===== src/rtl/boot_sequencer_ulx3s_pkg.sv =====
// Shared constants for the ULX3S boot sequencer: FSM state codes, default
// timing values and the registered output bundle.
package boot_seq_pkg;

  localparam logic [2:0] ST_LOCK_WAIT = 3'd0;
  localparam logic [2:0] ST_DETACH    = 3'd1;
  localparam logic [2:0] ST_RUN       = 3'd2;
  localparam logic [2:0] ST_BOOT_WAIT = 3'd3;
  localparam logic [2:0] ST_RECONFIG  = 3'd4;

  localparam int DEF_DEBOUNCE_CYCLES   = 65535;
  localparam int DEF_DETACH_CYCLES     = 65535;
  localparam int DEF_BOOT_DELAY_CYCLES = 48000;  // 1 ms at 48 MHz
  localparam int DEF_PROGRAMN_CYCLES   = 16;
  localparam int DEF_CNT_W             = 16;

  typedef struct packed {
    logic bl_reset;
    logic usb_detach;
    logic programn;
  } seq_out_t;

  localparam seq_out_t SEQ_OUT_RESET = '{bl_reset: 1'b1, usb_detach: 1'b1, programn: 1'b1};

  // The bootloader core runs (and USB stays attached) only in these states.
  function automatic logic core_running(input logic [2:0] st);
    return (st == ST_RUN) || (st == ST_BOOT_WAIT);
  endfunction

endpackage


===== src/rtl/boot_sequencer_ulx3s_if.sv =====
// Signals exchanged between the boot sequencer (master) and the bootloader
// core / board pins (slave).
interface boot_sequencer_ulx3s_if;
  logic       boot_req;
  logic       bl_reset;
  logic       usb_detach;
  logic       programn;
  logic [2:0] state;

  modport master (input boot_req, output bl_reset, usb_detach, programn, state);
  modport slave  (output boot_req, input bl_reset, usb_detach, programn, state);
endinterface


===== src/rtl/boot_sequencer_ulx3s_btn_debounce.sv =====
// User button conditioning: 2-flop synchronizer, stable-count debouncer and
// a registered rising-edge pulse on the debounced level.
module btn_debounce #(
  parameter int DEBOUNCE_CYCLES = 65535,
  parameter int CNT_W           = 16
) (
  input  logic clk_48mhz,
  input  logic reset,
  input  logic btn,
  output logic level,
  output logic press
);

  localparam logic [CNT_W-1:0] CNT_LAST = CNT_W'(DEBOUNCE_CYCLES - 1);

  logic [1:0]       sync_q;
  logic             level_q, level_d;
  logic             press_q;
  logic [CNT_W-1:0] cnt_q, cnt_d;

  // Counter runs only while the synchronized input disagrees with the level.
  always_comb begin
    level_d = level_q;
    cnt_d   = '0;
    if (sync_q[1] != level_q) begin
      if (cnt_q == CNT_LAST) begin
        level_d = sync_q[1];
      end else begin
        cnt_d = cnt_q + 1'b1;
      end
    end
  end

  always_ff @(posedge clk_48mhz) begin
    if (reset) begin
      sync_q  <= '0;
      level_q <= 1'b0;
      press_q <= 1'b0;
      cnt_q   <= '0;
    end else begin
      sync_q  <= {sync_q[0], btn};
      level_q <= level_d;
      press_q <= level_d & ~level_q;
      cnt_q   <= cnt_d;
    end
  end

  assign level = level_q;
  assign press = press_q;

endmodule


===== src/rtl/boot_sequencer_ulx3s.sv =====
// Reset/boot sequencer: holds the bootloader core in reset with USB detached
// until PLL lock, and on boot request detaches USB and pulses PROGRAMN.
module boot_sequencer_ulx3s
  import boot_seq_pkg::*;
#(
  parameter int DEBOUNCE_CYCLES   = DEF_DEBOUNCE_CYCLES,
  parameter int DETACH_CYCLES     = DEF_DETACH_CYCLES,
  parameter int BOOT_DELAY_CYCLES = DEF_BOOT_DELAY_CYCLES,
  parameter int PROGRAMN_CYCLES   = DEF_PROGRAMN_CYCLES,
  parameter int CNT_W             = DEF_CNT_W
) (
  input  logic                   clk_48mhz,
  input  logic                   reset,
  input  logic                   pll_lock,
  input  logic                   btn_reset,
  boot_sequencer_ulx3s_if.master core
);

  localparam logic [CNT_W-1:0] DETACH_LAST = CNT_W'(DETACH_CYCLES - 1);
  localparam logic [CNT_W-1:0] BOOT_LAST   = CNT_W'(BOOT_DELAY_CYCLES - 1);
  localparam logic [CNT_W-1:0] PROG_LEN    = CNT_W'(PROGRAMN_CYCLES);

  logic             lock_meta_q, lock_s_q;
  logic [2:0]       state_q, state_d;
  logic [CNT_W-1:0] cnt_q, cnt_d;
  logic             restart;
  seq_out_t         out_q, out_d;
  logic             btn_level, btn_press, press_evt;

  btn_debounce #(
    .DEBOUNCE_CYCLES(DEBOUNCE_CYCLES),
    .CNT_W          (CNT_W)
  ) u_btn (
    .clk_48mhz(clk_48mhz),
    .reset    (reset),
    .btn      (btn_reset),
    .level    (btn_level),
    .press    (btn_press)
  );

  // A press is honoured only while the debounced level still reads held.
  assign press_evt = btn_press & btn_level;

  always_comb begin
    state_d = state_q;
    restart = 1'b0;
    case (state_q)
      ST_LOCK_WAIT: if (lock_s_q) state_d = ST_DETACH;
      ST_DETACH: begin
        if (!lock_s_q)             state_d = ST_LOCK_WAIT;
        else if (press_evt)        restart = 1'b1;
        else if (cnt_q == DETACH_LAST) state_d = ST_RUN;
      end
      ST_RUN: begin
        if (!lock_s_q)             state_d = ST_LOCK_WAIT;
        else if (press_evt)        state_d = ST_DETACH;
        else if (core.boot_req)    state_d = ST_BOOT_WAIT;
      end
      ST_BOOT_WAIT: begin
        if (!lock_s_q)             state_d = ST_LOCK_WAIT;
        else if (cnt_q == BOOT_LAST) state_d = ST_BOOT_WAIT + 3'd1;
      end
      ST_RECONFIG: state_d = ST_RECONFIG;
      default:     state_d = ST_LOCK_WAIT;
    endcase

    // Shared counter: zero on state entry, saturates instead of wrapping.
    if (restart || (state_d != state_q)) cnt_d = '0;
    else if (cnt_q != '1)                cnt_d = cnt_q + 1'b1;
    else                                 cnt_d = cnt_q;

    out_d.bl_reset   = ~core_running(state_d);
    out_d.usb_detach = ~core_running(state_d);
    out_d.programn   = ~((state_d == ST_RECONFIG) && (cnt_d < PROG_LEN));
  end

  always_ff @(posedge clk_48mhz) begin
    if (reset) begin
      lock_meta_q <= 1'b0;
      lock_s_q    <= 1'b0;
      state_q     <= ST_LOCK_WAIT;
      cnt_q       <= '0;
      out_q       <= SEQ_OUT_RESET;
    end else begin
      lock_meta_q <= pll_lock;
      lock_s_q    <= lock_meta_q;
      state_q     <= state_d;
      cnt_q       <= cnt_d;
      out_q       <= out_d;
    end
  end

  assign core.bl_reset   = out_q.bl_reset;
  assign core.usb_detach = out_q.usb_detach;
  assign core.programn   = out_q.programn;
  assign core.state      = state_q;

endmodule

===== src/flat_wrapper.sv =====
// flat-port wrapper written by rule: the top's interface ports become plain ports
module boot_sequencer_ulx3s_flat import boot_seq_pkg::*;
#(
  parameter int DEBOUNCE_CYCLES   = DEF_DEBOUNCE_CYCLES,
  parameter int DETACH_CYCLES     = DEF_DETACH_CYCLES,
  parameter int BOOT_DELAY_CYCLES = DEF_BOOT_DELAY_CYCLES,
  parameter int PROGRAMN_CYCLES   = DEF_PROGRAMN_CYCLES,
  parameter int CNT_W             = DEF_CNT_W
)
  (clk_48mhz, reset, pll_lock, btn_reset, core_boot_req, core_bl_reset, core_usb_detach, core_programn, core_state);
  boot_sequencer_ulx3s_if core_i ();
  input  logic clk_48mhz;
  input  logic reset;
  input  logic pll_lock;
  input  logic btn_reset;
  input wire logic [$bits(core_i.boot_req)-1:0] core_boot_req;
  output wire logic [$bits(core_i.bl_reset)-1:0] core_bl_reset;
  output wire logic [$bits(core_i.usb_detach)-1:0] core_usb_detach;
  output wire logic [$bits(core_i.programn)-1:0] core_programn;
  output wire logic [$bits(core_i.state)-1:0] core_state;
  assign core_i.boot_req = core_boot_req;
  assign core_bl_reset = core_i.bl_reset;
  assign core_usb_detach = core_i.usb_detach;
  assign core_programn = core_i.programn;
  assign core_state = core_i.state;
  boot_sequencer_ulx3s #(.DEBOUNCE_CYCLES(DEBOUNCE_CYCLES), .DETACH_CYCLES(DETACH_CYCLES), .BOOT_DELAY_CYCLES(BOOT_DELAY_CYCLES), .PROGRAMN_CYCLES(PROGRAMN_CYCLES), .CNT_W(CNT_W)) u_core (.clk_48mhz(clk_48mhz), .reset(reset), .pll_lock(pll_lock), .btn_reset(btn_reset), .core(core_i));
endmodule

===== config.mk =====
export PLATFORM = asap7
export DESIGN_NAME = boot_sequencer_ulx3s_flat
export DESIGN_NICKNAME = d
export VERILOG_FILES = /design/src/rtl/boot_sequencer_ulx3s_pkg.sv /design/src/rtl/boot_sequencer_ulx3s_if.sv /design/src/rtl/boot_sequencer_ulx3s_btn_debounce.sv /design/src/rtl/boot_sequencer_ulx3s.sv /design/src/flat_wrapper.sv
export SDC_FILE = /design/constraint.sdc
export NUM_CORES = 1
export LEC_CHECK = 0
export CORE_UTILIZATION = 45
export CORNER = TC
export DETAILED_ROUTE_END_ITERATION = 12
export DONT_BUFFER_PORTS = 1
export HOLD_SLACK_MARGIN = 3.0
export PLACE_DENSITY_LB_ADDON = 0.08
export RECOVER_POWER = 25
export SLEW_MARGIN = 5
export SYNTH_ARGS = -nofsm -noshare
export SYNTH_HDL_FRONTEND = slang
export SYNTH_HIERARCHICAL = 1
export SYNTH_MINIMUM_KEEP_SIZE = 0
export SYNTH_SLANG_ARGS = --single-unit
export TNS_END_PERCENT = 100

===== constraint.sdc =====
# times in ps, capacitances in fF
create_clock -name clk_48mhz -period 400 [get_ports clk_48mhz]
set_clock_uncertainty 5 [all_clocks]
set_input_delay 60 -clock clk_48mhz [delete_from_list [all_inputs] [get_ports clk_48mhz]]
set_output_delay 60 -clock clk_48mhz [all_outputs]
set_load 2 [all_outputs]

* Yosys cells after proc, flatten, opt, wreduce, memory -nomap -nowiden
Cells that the tools add are included.
W data, S select, Z words.
** Word-level totals
- Register bits :: 43
- Bits of input ports :: 5
- Output and inout port bits :: 6
- Word-level logic and storage cells :: 54
** Cells by class
- Add/sub/neg operators :: 2
- Order comparisons :: 1
- Equal/unequal tests :: 13
- Multiplexer cells :: 17
- Bitwise operators :: 6
- Reductions and logical operators :: 5
** Operators by type and width (count)
- $eq A16 B16 Y1 const B :: 3
- $add A16 B1 Y16 const B :: 2
- $mux W16 :: 2
- $mux W3 :: 9
- $lt A16 B5 Y1 const B :: 1
- $ne A16 B16 Y1 const B :: 1
- $pmux W3 S5 :: 1
- $eq A3 B2 Y1 const B :: 4
- $eq A3 B3 Y1 const B :: 2
- $mux W1 :: 5
- $not A1 Y1 :: 4
- $eq A3 B1 Y1 const B :: 1
- $logic_not A3 Y1 :: 1
- $ne A3 B3 Y1 :: 1
- $reduce_or A3 Y1 :: 1
- $and A1 B1 Y1 :: 2
- $logic_or A1 B1 Y1 :: 2
- $logic_and A1 B1 Y1 :: 1
- $ne A1 B1 Y1 :: 1

* Logic depth before layout (Yosys ltp)
Gate-level depths: netlist of the first run.
- Depth in word-level cells :: 11
- Mapped depth :: 8
- Depth with buffers taken out :: 7

* Modules after synthesis
The synthesis of the first run kept the hierarchy.
** Modules (own cells, without submodules)
- boot_sequencer_ulx3s :: times used 1, cells each 141, area each 18.385 um2, seq. area each 6.707 um2
- btn_debounce :: times used 1, cells each 90, area each 12.787 um2, seq. area each 5.832 um2

* Worst setup path before layout of the first run
Ideal clock, no wire load.
- Kind :: register to register
- From :: reg u_core.cnt_q[15]
- To :: reg u_core.cnt_q[12]
- Setup time :: 20.5 ps
- Arrival time :: 294.6 ps
- Data required time :: 374.5 ps
- Slack :: 79.9 ps
- Stages on the path, launching flop included :: 8
- Path buffers :: 1
- Period minus slack after synthesis :: 320.1 ps
- Cell sequence :: DFFHQNx1 OR5x1 OR3x1 OA21x2 OAI21x1 AND3x2 BUFx6f AND4x2
** On the way
- Cells in the longest elaborated chain, start to end :: 8
- Elaborated cells between the ends (all ways) :: 13
- Those cells by class :: eq/ne: 4; mux: 8; reduce/logical: 1
** Ends and longest elaborated chain
- start: declaration :: RTL line boot_sequencer_ulx3s.sv:25 : logic [CNT_W-1:0] cnt_q, cnt_d;
- start signal: assignment :: RTL line boot_sequencer_ulx3s.sv:88 : cnt_q <= cnt_d;
- $eq A16 B16 Y1 :: RTL line boot_sequencer_ulx3s.sv:52 : else if (cnt_q == DETACH_LAST) state_d = ST_RUN;
- $mux W3 :: RTL line boot_sequencer_ulx3s.sv:52
- $mux W3 :: RTL line boot_sequencer_ulx3s.sv:51 : else if (press_evt) restart = 1'b1;
- $mux W3 :: RTL line boot_sequencer_ulx3s.sv:50 : if (!lock_s_q) state_d = ST_LOCK_WAIT;
- $pmux W3 S5 :: RTL line boot_sequencer_ulx3s.sv:47 : case (state_q)
- $ne A3 B3 Y1 :: RTL line boot_sequencer_ulx3s.sv:68 : if (restart || (state_d != state_q)) cnt_d = '0;
- $logic_or A1 B1 Y1 :: RTL line boot_sequencer_ulx3s.sv:68
- $mux W16 (*) :: RTL line boot_sequencer_ulx3s.sv:68
Every way passes the cells marked *; elsewhere a longest branch is shown, timed or not.
A chain may end at the register's enable or synchronous reset.

* Worst setup path in the final report of the first run
- From :: reg u_core.cnt_q[9]
- To :: reg u_core.cnt_q[11]
The elaborated chain is that of the path after synthesis.

==> impl_results.md, run 1 <==
- Status: complete, no violations
- Detailed Routing Iterations Pass 1: 2
- Initial Util: 46.6%
- Setup Buffers After CTS: 0
- Vias in the first global route: 1878
- RSZ-0062 raised after global routing: false
- Largest area contributor in the netlist: DFFHQNx1
- Clock buffer count from CTS: 5
- Post-DP HPWL: 355 um
- Synthesized area: 31.2 um^2
- Startpoint types: register
- Slew Viols, Final: 0
- Crit path max fanout: 17
- Vias post-DR: 2039
- Post-CTS sizing: 0
- Gr ovfl total: 0
- CTS Hold Bufs: 3
- Synthesis warning total: 34
- Final ANT Viol Nets: 0
- Max Fclk: 2880 MHz
- Main synth FF type: DFFHQNx1
- Largest net degree at the start of global routing: 18
- Reg clk slew, reported paths: 40 ps
- Finished Cell Area: 33.2 um^2
- Psw: 0.0483 mW
- Fin Setup TNS: 0 ps
- Peak supply drop: 1.53 mV
- Unique cell type count in the Yosys netlist: 31
- WHS: 11.8 ps
- Die ar.: 107 um^2
- Final WL: 499 um
- Kind of end point of the critical path: register
- GRT Overall Usage: 5.85%
- First-pass GRT wire length: 836 um
- Clock latency on the worst-skew pair: 54 ps
- Worst Path Arrival: 381 ps
- Worst Setup Path Type: reg2reg
- Ys async rst share: 0%
- Post-synthesis register bit count: 43
- Cell Area, Placed: 32.3 um^2
- Vias per inst: 6.87
- Switch share: 24.6%
- Simple-gate portion of the synthesized area: 36.0%
- CTS H-tree lvls: 2
- R2R setup slack: 53 ps
- Largest family of logic cells by synthesized area: simple AND/OR/NAND/NOR gates
- Fin nets: 241
- Post-synthesis sequential area ratio: 40.2%
- Post-synthesis compound-gate area fraction: 13.5%
- Minimum clock period: 347 ps
- Port buffer count: 0
- Max Cap Viol: 0
- Pwr per Cell Area: 5920 nW/um^2
- Commonest cells in the netlist: 43 x DFFHQNx1, 25 x INVx1, 14 x OR3x1
- Final hold violations: 0
- Avg Cell Area, Syn: 0.135 um^2
- Comb pwr share: 4.5%
- # diodes: 0
- Clock sinks: 43
- Non-Filler Instances: 297
- DP Cell Count: 285
- Num rows: 30
- DR DRC count: 0
- Synthesis-to-layout area growth: 6.55%
- Synthesized-area fraction occupied by adder cells: 0%
- # setup viols final: 0
- Rel. slew slack: 62.3%
- Routability Congestion: 0.505
- Cells after Synth: 231
- Chip Height: 10.3 um
- Starting DRT DRC Count: 34
- CP required: 435 ps
- Die width: 10.3 um
- Int Pwr: 0.148 mW
- Top-count cell post-synth: DFFHQNx1
- I/O pins: 11
- Tightest Hold Check Type: in2reg
- Max Root-Sink Buffers: 2
- Clk root buf: BUFx2
- Yosys top cell area share: 40.2%
- Clk pwr share: 29.9%
- Pleak: 29.5 nW
- Post-synthesis xor/xnor area fraction: 4.63%
- Syn_nets: 236
- Worst-margin pin slew: 121 ps
- Final Core Density: 49.6%
- Share of cells above drive strength 1: 28.3%
- WL per Instance: 1.68 um
- Synth top area cells: DFFHQNx1 40%, OAI21x1 4.1%, OR3x1 3.9%
- Final Cycle Share: 86.7%
- CORE AREA: 66.9 um^2
- Sequential share of power: 65.7%
- CTS tree: built
[critical path, cell delays in order, from the launching register on]
cell and delay [ps]:
DFFHQNx1 81, OR3x1 50, OR3x1 43, OA21x2 32, OAI21x1 13, AND3x2 55
AND5x1 49
[per-stage QoR]
stage / total power, mW / setup slack [ps]
3_5_place_dp: 0.143 / 62.5
5_1_grt: 0.202 / 45.3
2_1_floorplan: 0.143 / 79.9
6_report: 0.197 / 53.3
4_1_cts: 0.198 / 58.7
3_3_place_gp: 0.143 / 66.4
[state kept, by name, indices dropped and copies added, names as in the netlist]
signal,flops
u_core/cnt_q,16
u_core/core.programn,1
u_core/core.state,3
u_core/core.usb_detach,1
u_core/lock_meta_q,1
u_core/lock_s_q,1
u_core/u_btn/cnt_q,16
u_core/u_btn/level,1
u_core/u_btn/press,1
u_core/u_btn/sync_q,2
[per-layer routing]
layer	part of all wire, %	wire length, um	GRT usage, %	up-vias
M1	-	-	-	839
M4	5.8	29	2.02	8
M3	46	230	11.1	64
M7	0	0	0	-
M2	46	232	14.0	1128
M5	1.2	6	1.29	0
M6	0	0	0	0
[power by group through the flow]
stage / registers [mW] / clock network, mW / logic (mW)
after floorplan: 0.135 / 0 / 0.00776
after global placement: 0.135 / 0 / 0.00748
after detailed placement: 0.135 / 0 / 0.00762
after CTS: 0.129 / 0.0603 / 0.00862
after global routing: 0.129 / 0.0637 / 0.00923
final: 0.129 / 0.0588 / 0.00876
[cell type report]
cell class                      count  area [um^2]
Multi-Input combinational cell    156         16.9
Clock buffer                        6        0.437
Clock inverter                      2        0.146
Sequential cell                    43         12.5
Inverter                           25         1.09
Timing Repair Buffer                5        0.379
Tap cell                           60         1.75
Fill cell                         339         33.7
[worst paths after layout]
path,start,to,cells after the start
setup / recovery,u_core/cnt_q[9],u_core/cnt_q[11],6
hold reg to reg,u_core/lock_meta_q,u_core/lock_s_q,1
hold / removal,btn_reset,u_core/u_btn/sync_q[0],2
setup reg to reg,u_core/cnt_q[9],u_core/cnt_q[11],6
[cell families (layout without fill, tap and decap cells)]
family                 after synthesis  count (layout)
buffers and inverters               32              38
flip-flops                          43              43
AND/OR/NAND/NOR                    111             111
XOR/XNOR                             9               9
AO/OA/AOI/OAI                       36              36
[cell usage in the layout, fill, tap and decap left out, types with 2 or more instances in the layout]
cell type  netlist  layout
AND5x1           6       6
AND2x2           6       6
OA211x2          5       5
OR3x1           14      14
OA21x2           6       6
BUFx2            4      10
INVx1           25      25
NOR2x1           9       9
AND2x4           4       4
NAND2x1         13      13
AND3x1           9       9
AND4x2           8       8
XNOR2x2          2       2
AND3x2           6       6
NOR3x1           3       3
AO21x1           7       7
DFFHQNx1        43      43
OR4x1           11      11
XOR2x2           7       7
OAI21x1         11      11
INVx3            0       2
AND4x1           4       4
OR5x1            9       9
OR2x2            8       8
AOI21x1          3       3
Note: power is estimated with default switching activity, not from simulation.
==> inputs of run 2 (changes only) <==
- clock period: 400 -> 432 ps (I/O delays scaled with it)
==> impl_results.md, run 2 (synthesis results as in run 1) <==
- Largest net degree at the start of global routing: 18 (unchanged)
- Reg clk slew, reported paths: 43 ps (+3 ps)
- Gr ovfl total: 0 (unchanged)
- CTS tree: built
- Switch share: 24.3% (-0.28 points)
- Max Root-Sink Buffers: 2 (unchanged)
- Non-Filler Instances: 296 (-0.34%)
- Num rows: 30 (unchanged)
- Comb pwr share: 4.1% (-0.4 points)
- Max Cap Viol: 0 (unchanged)
- Vias post-DR: 2045 (+0.29%)
- Int Pwr: 0.145 mW (-2.0%)
- Post-DP HPWL: 357 um (+0.76%)
- Port buffer count: 0 (unchanged)
- I/O pins: 11 (unchanged)
- Final Core Density: 49.7% (+0.11 points)
- CORE AREA: 66.9 um^2 (unchanged)
- Final Cycle Share: 80.2% (-6.5 points)
- Commonest non-fill, non-tap cell in the layout: DFFHQNx1
- Clk pwr share: 33.5% (+3.6 points)
- Fin Setup TNS: 0 ps (unchanged)
- Slew Viols, Final: 0 (unchanged)
- Worst-margin pin slew: 119 ps (-1.26 ps)
- Clock latency on the worst-skew pair: 56 ps (+2 ps)
- GRT Overall Usage: 5.91% (+0.057 points)
- Total power: 0.192 mW (-2.4%)
- CTS H-tree lvls: 2 (unchanged)
- Fin nets: 240 (-0.41%)
- Clock buffer count from CTS: 5 (unchanged)
- Initial Util: 46.6% (unchanged)
- # diodes: 0 (unchanged)
- Synthesis-to-layout area growth: 6.78%
- Clock sinks: 43 (unchanged)
- Status: complete, no violations
- # setup viols final: 0 (unchanged)
- Peak supply drop: 1.85 mV (+20%)
- Psw: 0.0467 mW (-3.5%)
- Max Fclk: 2890 MHz (about the same)
- Pleak: 29.6 nW (+0.27%)
- DR DRC count: 0 (unchanged)
- Vias in the first global route: 1892 (+0.75%)
- Starting DRT DRC Count: 55 (+62%)
- Die width: 10.3 um (unchanged)
- CP required: 467 ps (+33 ps)
- WHS: 6.53 ps (-5.31 ps)
- Share of cells above drive strength 1: 28.0% (-0.30 points)
- RSZ-0062 raised after global routing: false
- CTS Hold Bufs: 3 (unchanged)
- Detailed Routing Iterations Pass 1: 2 (unchanged)
- Pwr per Cell Area: 5770 nW/um^2 (-2.6%)
- Final WL: 499 um (unchanged)
- Worst Setup Path Type: reg2reg
- Minimum clock period: 346 ps (-0.239 ps)
- Clk root buf: BUFx2
- Final hold violations: 0 (unchanged)
- Tightest Hold Check Type: in2reg
- Kind of end point of the critical path: register
- Vias per inst: 6.91 (+0.63%)
- Worst Path Arrival: 382 ps (about the same)
- Chip Height: 10.3 um (unchanged)
- Setup Buffers After CTS: 0 (unchanged)
- Rel. slew slack: 62.7% (+0.40 points)
- Die ar.: 107 um^2 (unchanged)
- Sequential share of power: 62.3% (-3.4 points)
- Startpoint types: register
- WL per Instance: 1.69 um (+0.34%)
- R2R setup slack: 86 ps (+32 ps)
- First-pass GRT wire length: 852 um (+1.9%)
- Crit path max fanout: 17 (unchanged)
- Most frequent cells in the layout: 43 x DFFHQNx1, 25 x INVx1, 14 x OR3x1
- DP Cell Count: 284 (-0.35%)
- Post-CTS sizing: 0 (unchanged)
- Routability Congestion: 0.515 (+2.0%)
- Final ANT Viol Nets: 0 (unchanged)
[run 2: cell type report]
| type | count | area, um^2 |
|---|---|---|
| Clock buffer | 6 | 0.569 |
| Clock inverter | 2 | 0.175 |
| Fill cell | 353 | 33.6 |
| Sequential cell | 43 | 12.5 |
| Timing Repair Buffer | 4 | 0.292 |
| Multi-Input combinational cell | 156 | 16.9 |
| Tap cell | 60 | 1.75 |
| Inverter | 25 | 1.09 |
[run 2: worst paths after layout]
kind,depth (start not counted),from,to
worst max-delay path,6,u_core/cnt_q[6],u_core/cnt_q[3]
worst min-delay path,2,reset,u_core/cnt_q[4]
worst max register to register,6,u_core/cnt_q[6],u_core/cnt_q[3]
worst min register to register,1,u_core/lock_meta_q,u_core/lock_s_q
[run 2: routing by layer]
metal / share of wire (%) / track usage [%] / wire [um] / vias up
M2: 46 / 13.9 / 228 / 1132
M1: - / - / - / 837
M5: 1.0 / 1.29 / 5 / 0
M7: 0 / 0 / 0 / -
M3: 47 / 11.4 / 234 / 68
M4: 6.2 / 2.10 / 31 / 8
M6: 0 / 0 / 0 / 0
[run 2: worst max-delay path, cell delays in order (launching register included)]
cell      delay (ps)
DFFHQNx1          79
OR4x1             51
OR3x1             42
OA21x2            32
OAI21x1           12
AND3x2            54
AND5x1            49
[run 2: power by group through the flow]
stage,logic (mW),clock network (mW),registers (mW)
after floorplan,0.00719,0,0.125
after global placement,0.00691,0,0.125
after detailed placement,0.00707,0,0.125
after CTS,0.00782,0.0656,0.120
after global routing,0.00839,0.0684,0.120
final,0.00797,0.0644,0.120
[run 2: metrics by stage]
| step | instance area, um^2 | worst slack, ps |
|---|---|---|
| 2_1_floorplan | 31.2 | 112 |
| 3_3_place_gp | 32.3 | 98.4 |
| 3_5_place_dp | 32.3 | 93.7 |
| 4_1_cts | 33.2 | 88.0 |
| 5_1_grt | 33.3 | 76.8 |
| 6_report | 33.3 | 85.5 |
==> inputs of run 3 (changes only) <==
- ABC_AREA: not set -> 1
- clock period: 432 -> 279 ps (I/O delays scaled with it)
==> impl_results.md, run 3 <==
- Status: complete, but fails checks
- Violated checks: negative setup slack
- RSZ-0062 raised after global routing: true
- WL per Instance: 1.40 um (-17%)
- R2R setup slack: -27 ps (-113 ps)
- Post-DP HPWL: 449 um (+26%)
- Rel. slew slack: 78.6% (+16 points)
- Area of the multi-input gates: 23.1 um^2 (+37%)
- Clk root buf: BUFx2
- Vias per inst: 5.56 (-20%)
- Reg2Reg Depth: 9 (+3)
- Starting DRT DRC Count: 14 (-75%)
- Comb pwr share: 6.2% (+2.1 points)
- Vias post-DR: 2363 (+16%)
- Peak supply drop: 3.08 mV (+67%)
- Max Root-Sink Buffers: 2 (unchanged)
- Worst Path Arrival: 344 ps (-37 ps)
- Synthesis warning total: 34 (unchanged)
- Routability Congestion: 0.547 (+6.1%)
- Main synth FF type: DFFHQNx1
- Commonest non-fill, non-tap cell in the layout: BUFx3
- Filler cells: 439 (+24%)
- Share of cells above drive strength 1: 45.7% (+18 points)
- Vias in the first global route: 2300 (+22%)
- Die ar.: 124 um^2 (+16%)
- Post-synthesis register bit count: 43 (unchanged)
- Worst path buffer plus inverter count: 1 (+1)
- Num rows: 33 (+10%)
- Int Pwr: 0.265 mW (+82%)
- Worst Setup Path Type: reg2reg
- Clock sinks: 43 (unchanged)
- CORE AREA: 80.8 um^2 (+21%)
- CP required: 317 ps (-150 ps)
- Tightest Hold Check Type: in2reg
- Reg area: 12.5 um^2 (unchanged)
- Initial Util: 46.5% (-0.079 points)
- Clock latency on the worst-skew pair: 56 ps (about the same)
- Post-synthesis xor/xnor area fraction: 5.55% (+0.92 points)
- Clock buffer count from CTS: 5 (unchanged)
- RR Startpoint: u_core/cnt_q[9]
- Syn_nets: 291 (+23%)
- # setup viols final: 17 (+17)
- Final ANT Viol Nets: 0 (unchanged)
- Synth top area cells: DFFHQNx1 33%, NAND2x1 7.4%, NOR2x2 6.6%
- Largest family of logic cells by synthesized area: simple AND/OR/NAND/NOR gates
- Fin nets: 363 (+51%)
- I/O pins: 11 (unchanged)
- Crit path capture: u_core/cnt_q[14]
- Port buffer count: 0 (unchanged)
- Avg Cell Area, Syn: 0.131 um^2 (-2.6%)
- Final hold violations: 0 (unchanged)
- CTS H-tree lvls: 2 (unchanged)
- DR DRC count: 0 (unchanged)
- Yosys top cell area share: 33.4% (-6.9 points)
- WP depth: 9 (+3)
- Commonest cells in the netlist: 43 x DFFHQNx1, 41 x INVx1, 32 x NAND2x1
- Final Core Density: 58.2% (+8.4 points)
- Top-count cell post-synth: DFFHQNx1
- Pwr per Cell Area: 7210 nW/um^2 (+25%)
- # diodes: 0 (unchanged)
- Cell Area, Placed: 42.2 um^2 (+31%)
- Gr ovfl total: 0 (unchanged)
- Most frequent cells in the layout: 45 x BUFx3, 43 x DFFHQNx1, 39 x INVx1
- CTS tree: built
- Ys async rst share: 0% (unchanged)
- Crit path launch: u_core/cnt_q[9]
- Worst-margin pin slew: 68.6 ps (-50.7 ps)
- Simple-gate portion of the synthesized area: 43.9% (+7.9 points)
- Crit path cell chain: NOR2x2 > NAND2x2 > NOR2x2 > NAND2x2 > OA21x2 > OAI21x1 > XOR2x2 > BUFx6f > AND4x2
- Pleak: 46.8 nW (+58%)
- GRT Overall Usage: 6.22% (+0.32 points)
- Unique cell type count in the Yosys netlist: 24 (-23%)
- Synthesized area: 37.6 um^2 (+21%)
- Post-synthesis compound-gate area fraction: 9.97% (-3.5 points)
- Reg clk slew, reported paths: 41 ps (-2 ps)
- First-pass GRT wire length: 998 um (+17%)
- PnR worst setup slack: -27.4 ps (-113 ps)
- Detailed Routing Iterations Pass 1: 2 (unchanged)
- CP max-delay cell: DFFHQNx1
- Largest net degree at the start of global routing: 17 (-1)
- Clk pwr share: 39.3% (+5.8 points)
- Finished Cell Area: 47.0 um^2 (+41%)
- Largest area contributor in the netlist: DFFHQNx1
- CP peak stage delay: 71 ps (-8 ps)
- Chip Height: 11.1 um (+7.9%)
- Slew Viols, Final: 0 (unchanged)
- WHS: 5.64 ps (-0.889 ps)
- Cell family with most CP delay: simple AND/OR/NAND/NOR gates
- Max Cap Viol: 0 (unchanged)
- Crit path max fanout: 7 (-10)
- Die width: 11.1 um (+7.9%)
- Switch share: 21.9% (-2.4 points)
- Sequential share of power: 54.5% (-7.8 points)
- Kind of end point of the critical path: register
- Synthesized-area fraction occupied by adder cells: 0% (unchanged)
- Minimum clock period: 306 ps (-40.0 ps)
- Max Fclk: 3260 MHz (+13%)
- Final Cycle Share: 110% (+30 points)
- Post-synthesis sequential area ratio: 33.4% (-6.9 points)
- R2r endpoint: u_core/cnt_q[14]
- Startpoint types: register
- Psw: 0.0742 mW (+59%)
- Final WL: 597 um (+20%)
- Synthesis-to-layout area growth: 25.1%
- Cells after Synth: 286 (+24%)
## run 3: cell types whose count changed after synthesis, sizes merged, moves of 10 or more
cell / delta
AOI21: +10
NOR2: +34
NOR3: +10
OR4: -11
INV: +23
OR3: -11
NAND2: +28
## run 3: tightest hold or removal path, cell delays in order
cell,delay (ps)
AOI21x1,13
INVx1,11
AOI21x1,10
AOI21x1,9
## run 3: how the worst min path moves through the flow
stage	startpoint	to	slack, ps	cells past startpoint
final	reset	u_core/core.programn	6	4
after floorplan	reset	u_core/u_btn/level	32	1
after global placement	reset	u_core/u_btn/level	34	1
after CTS	reset	u_core/cnt_q[0]	-30	1
after global routing	reset	u_core/u_btn/press	3	3
after detailed placement	reset	u_core/u_btn/level	34	1
## run 3: per-layer routing
metal	global-route usage, %	routed length (um)	up-vias	part of all wire, %
M1	-	-	1036	-
M4	1.86	25	10	4.2
M3	12.2	286	47	48
M7	0	0	-	0
M6	0	0	0	0
M2	14.9	278	1270	47
M5	1.22	7	0	1.2
## run 3: kinds of logic after synthesis
group | after synthesis
AO/OA/AOI/OAI | 33
XOR/XNOR | 13
buffers and inverters | 53
flip-flops | 43
AND/OR/NAND/NOR | 144
## run 3: per-stage QoR
| step | setup TNS (ps) | std cells | total power [mW] | setup WS [ps] |
|---|---|---|---|---|
| final | -346 | 425 | 0.339 | -27.4 |
| after global routing | -487 | 425 | 0.347 | -32.5 |
| after CTS | -296 | 422 | 0.338 | -23.1 |
| after detailed placement | -530 | 382 | 0.207 | -37.9 |
| after global placement | -472 | 382 | 0.207 | -33.6 |
| after floorplan | -338 | 286 | 0.207 | -27.3 |
## run 3: final cells by class
class | count | share of cell area, %
clock buffer | 8 | 2.29
multi-input combinational | 190 | 49.2
timing repair buffer | 70 | 13.0
inverter | 48 | 4.74
tap | 66 | 4.09
sequential | 43 | 26.7
## run 3: what timing repair did
item                                    4_1_cts  5_1_grt
cloned                                        0        0
resized for setup                             2        8
pin swaps                                    16       19
setup buffers                                12        4
hold endpoints to repair                     17       11
hold buffers                                 21        1
endpoints found under the setup margin       17       18
## run 3: power by group through the flow
| stage | logic (mW) | clock network [mW] | registers [mW] |
|---|---|---|---|
| after global placement | 0.0142 | 0 | 0.193 |
| after CTS | 0.0187 | 0.135 | 0.184 |
| after floorplan | 0.0142 | 0 | 0.193 |
| after detailed placement | 0.0142 | 0 | 0.193 |
| final | 0.0212 | 0.133 | 0.185 |
| after global routing | 0.0220 | 0.140 | 0.185 |
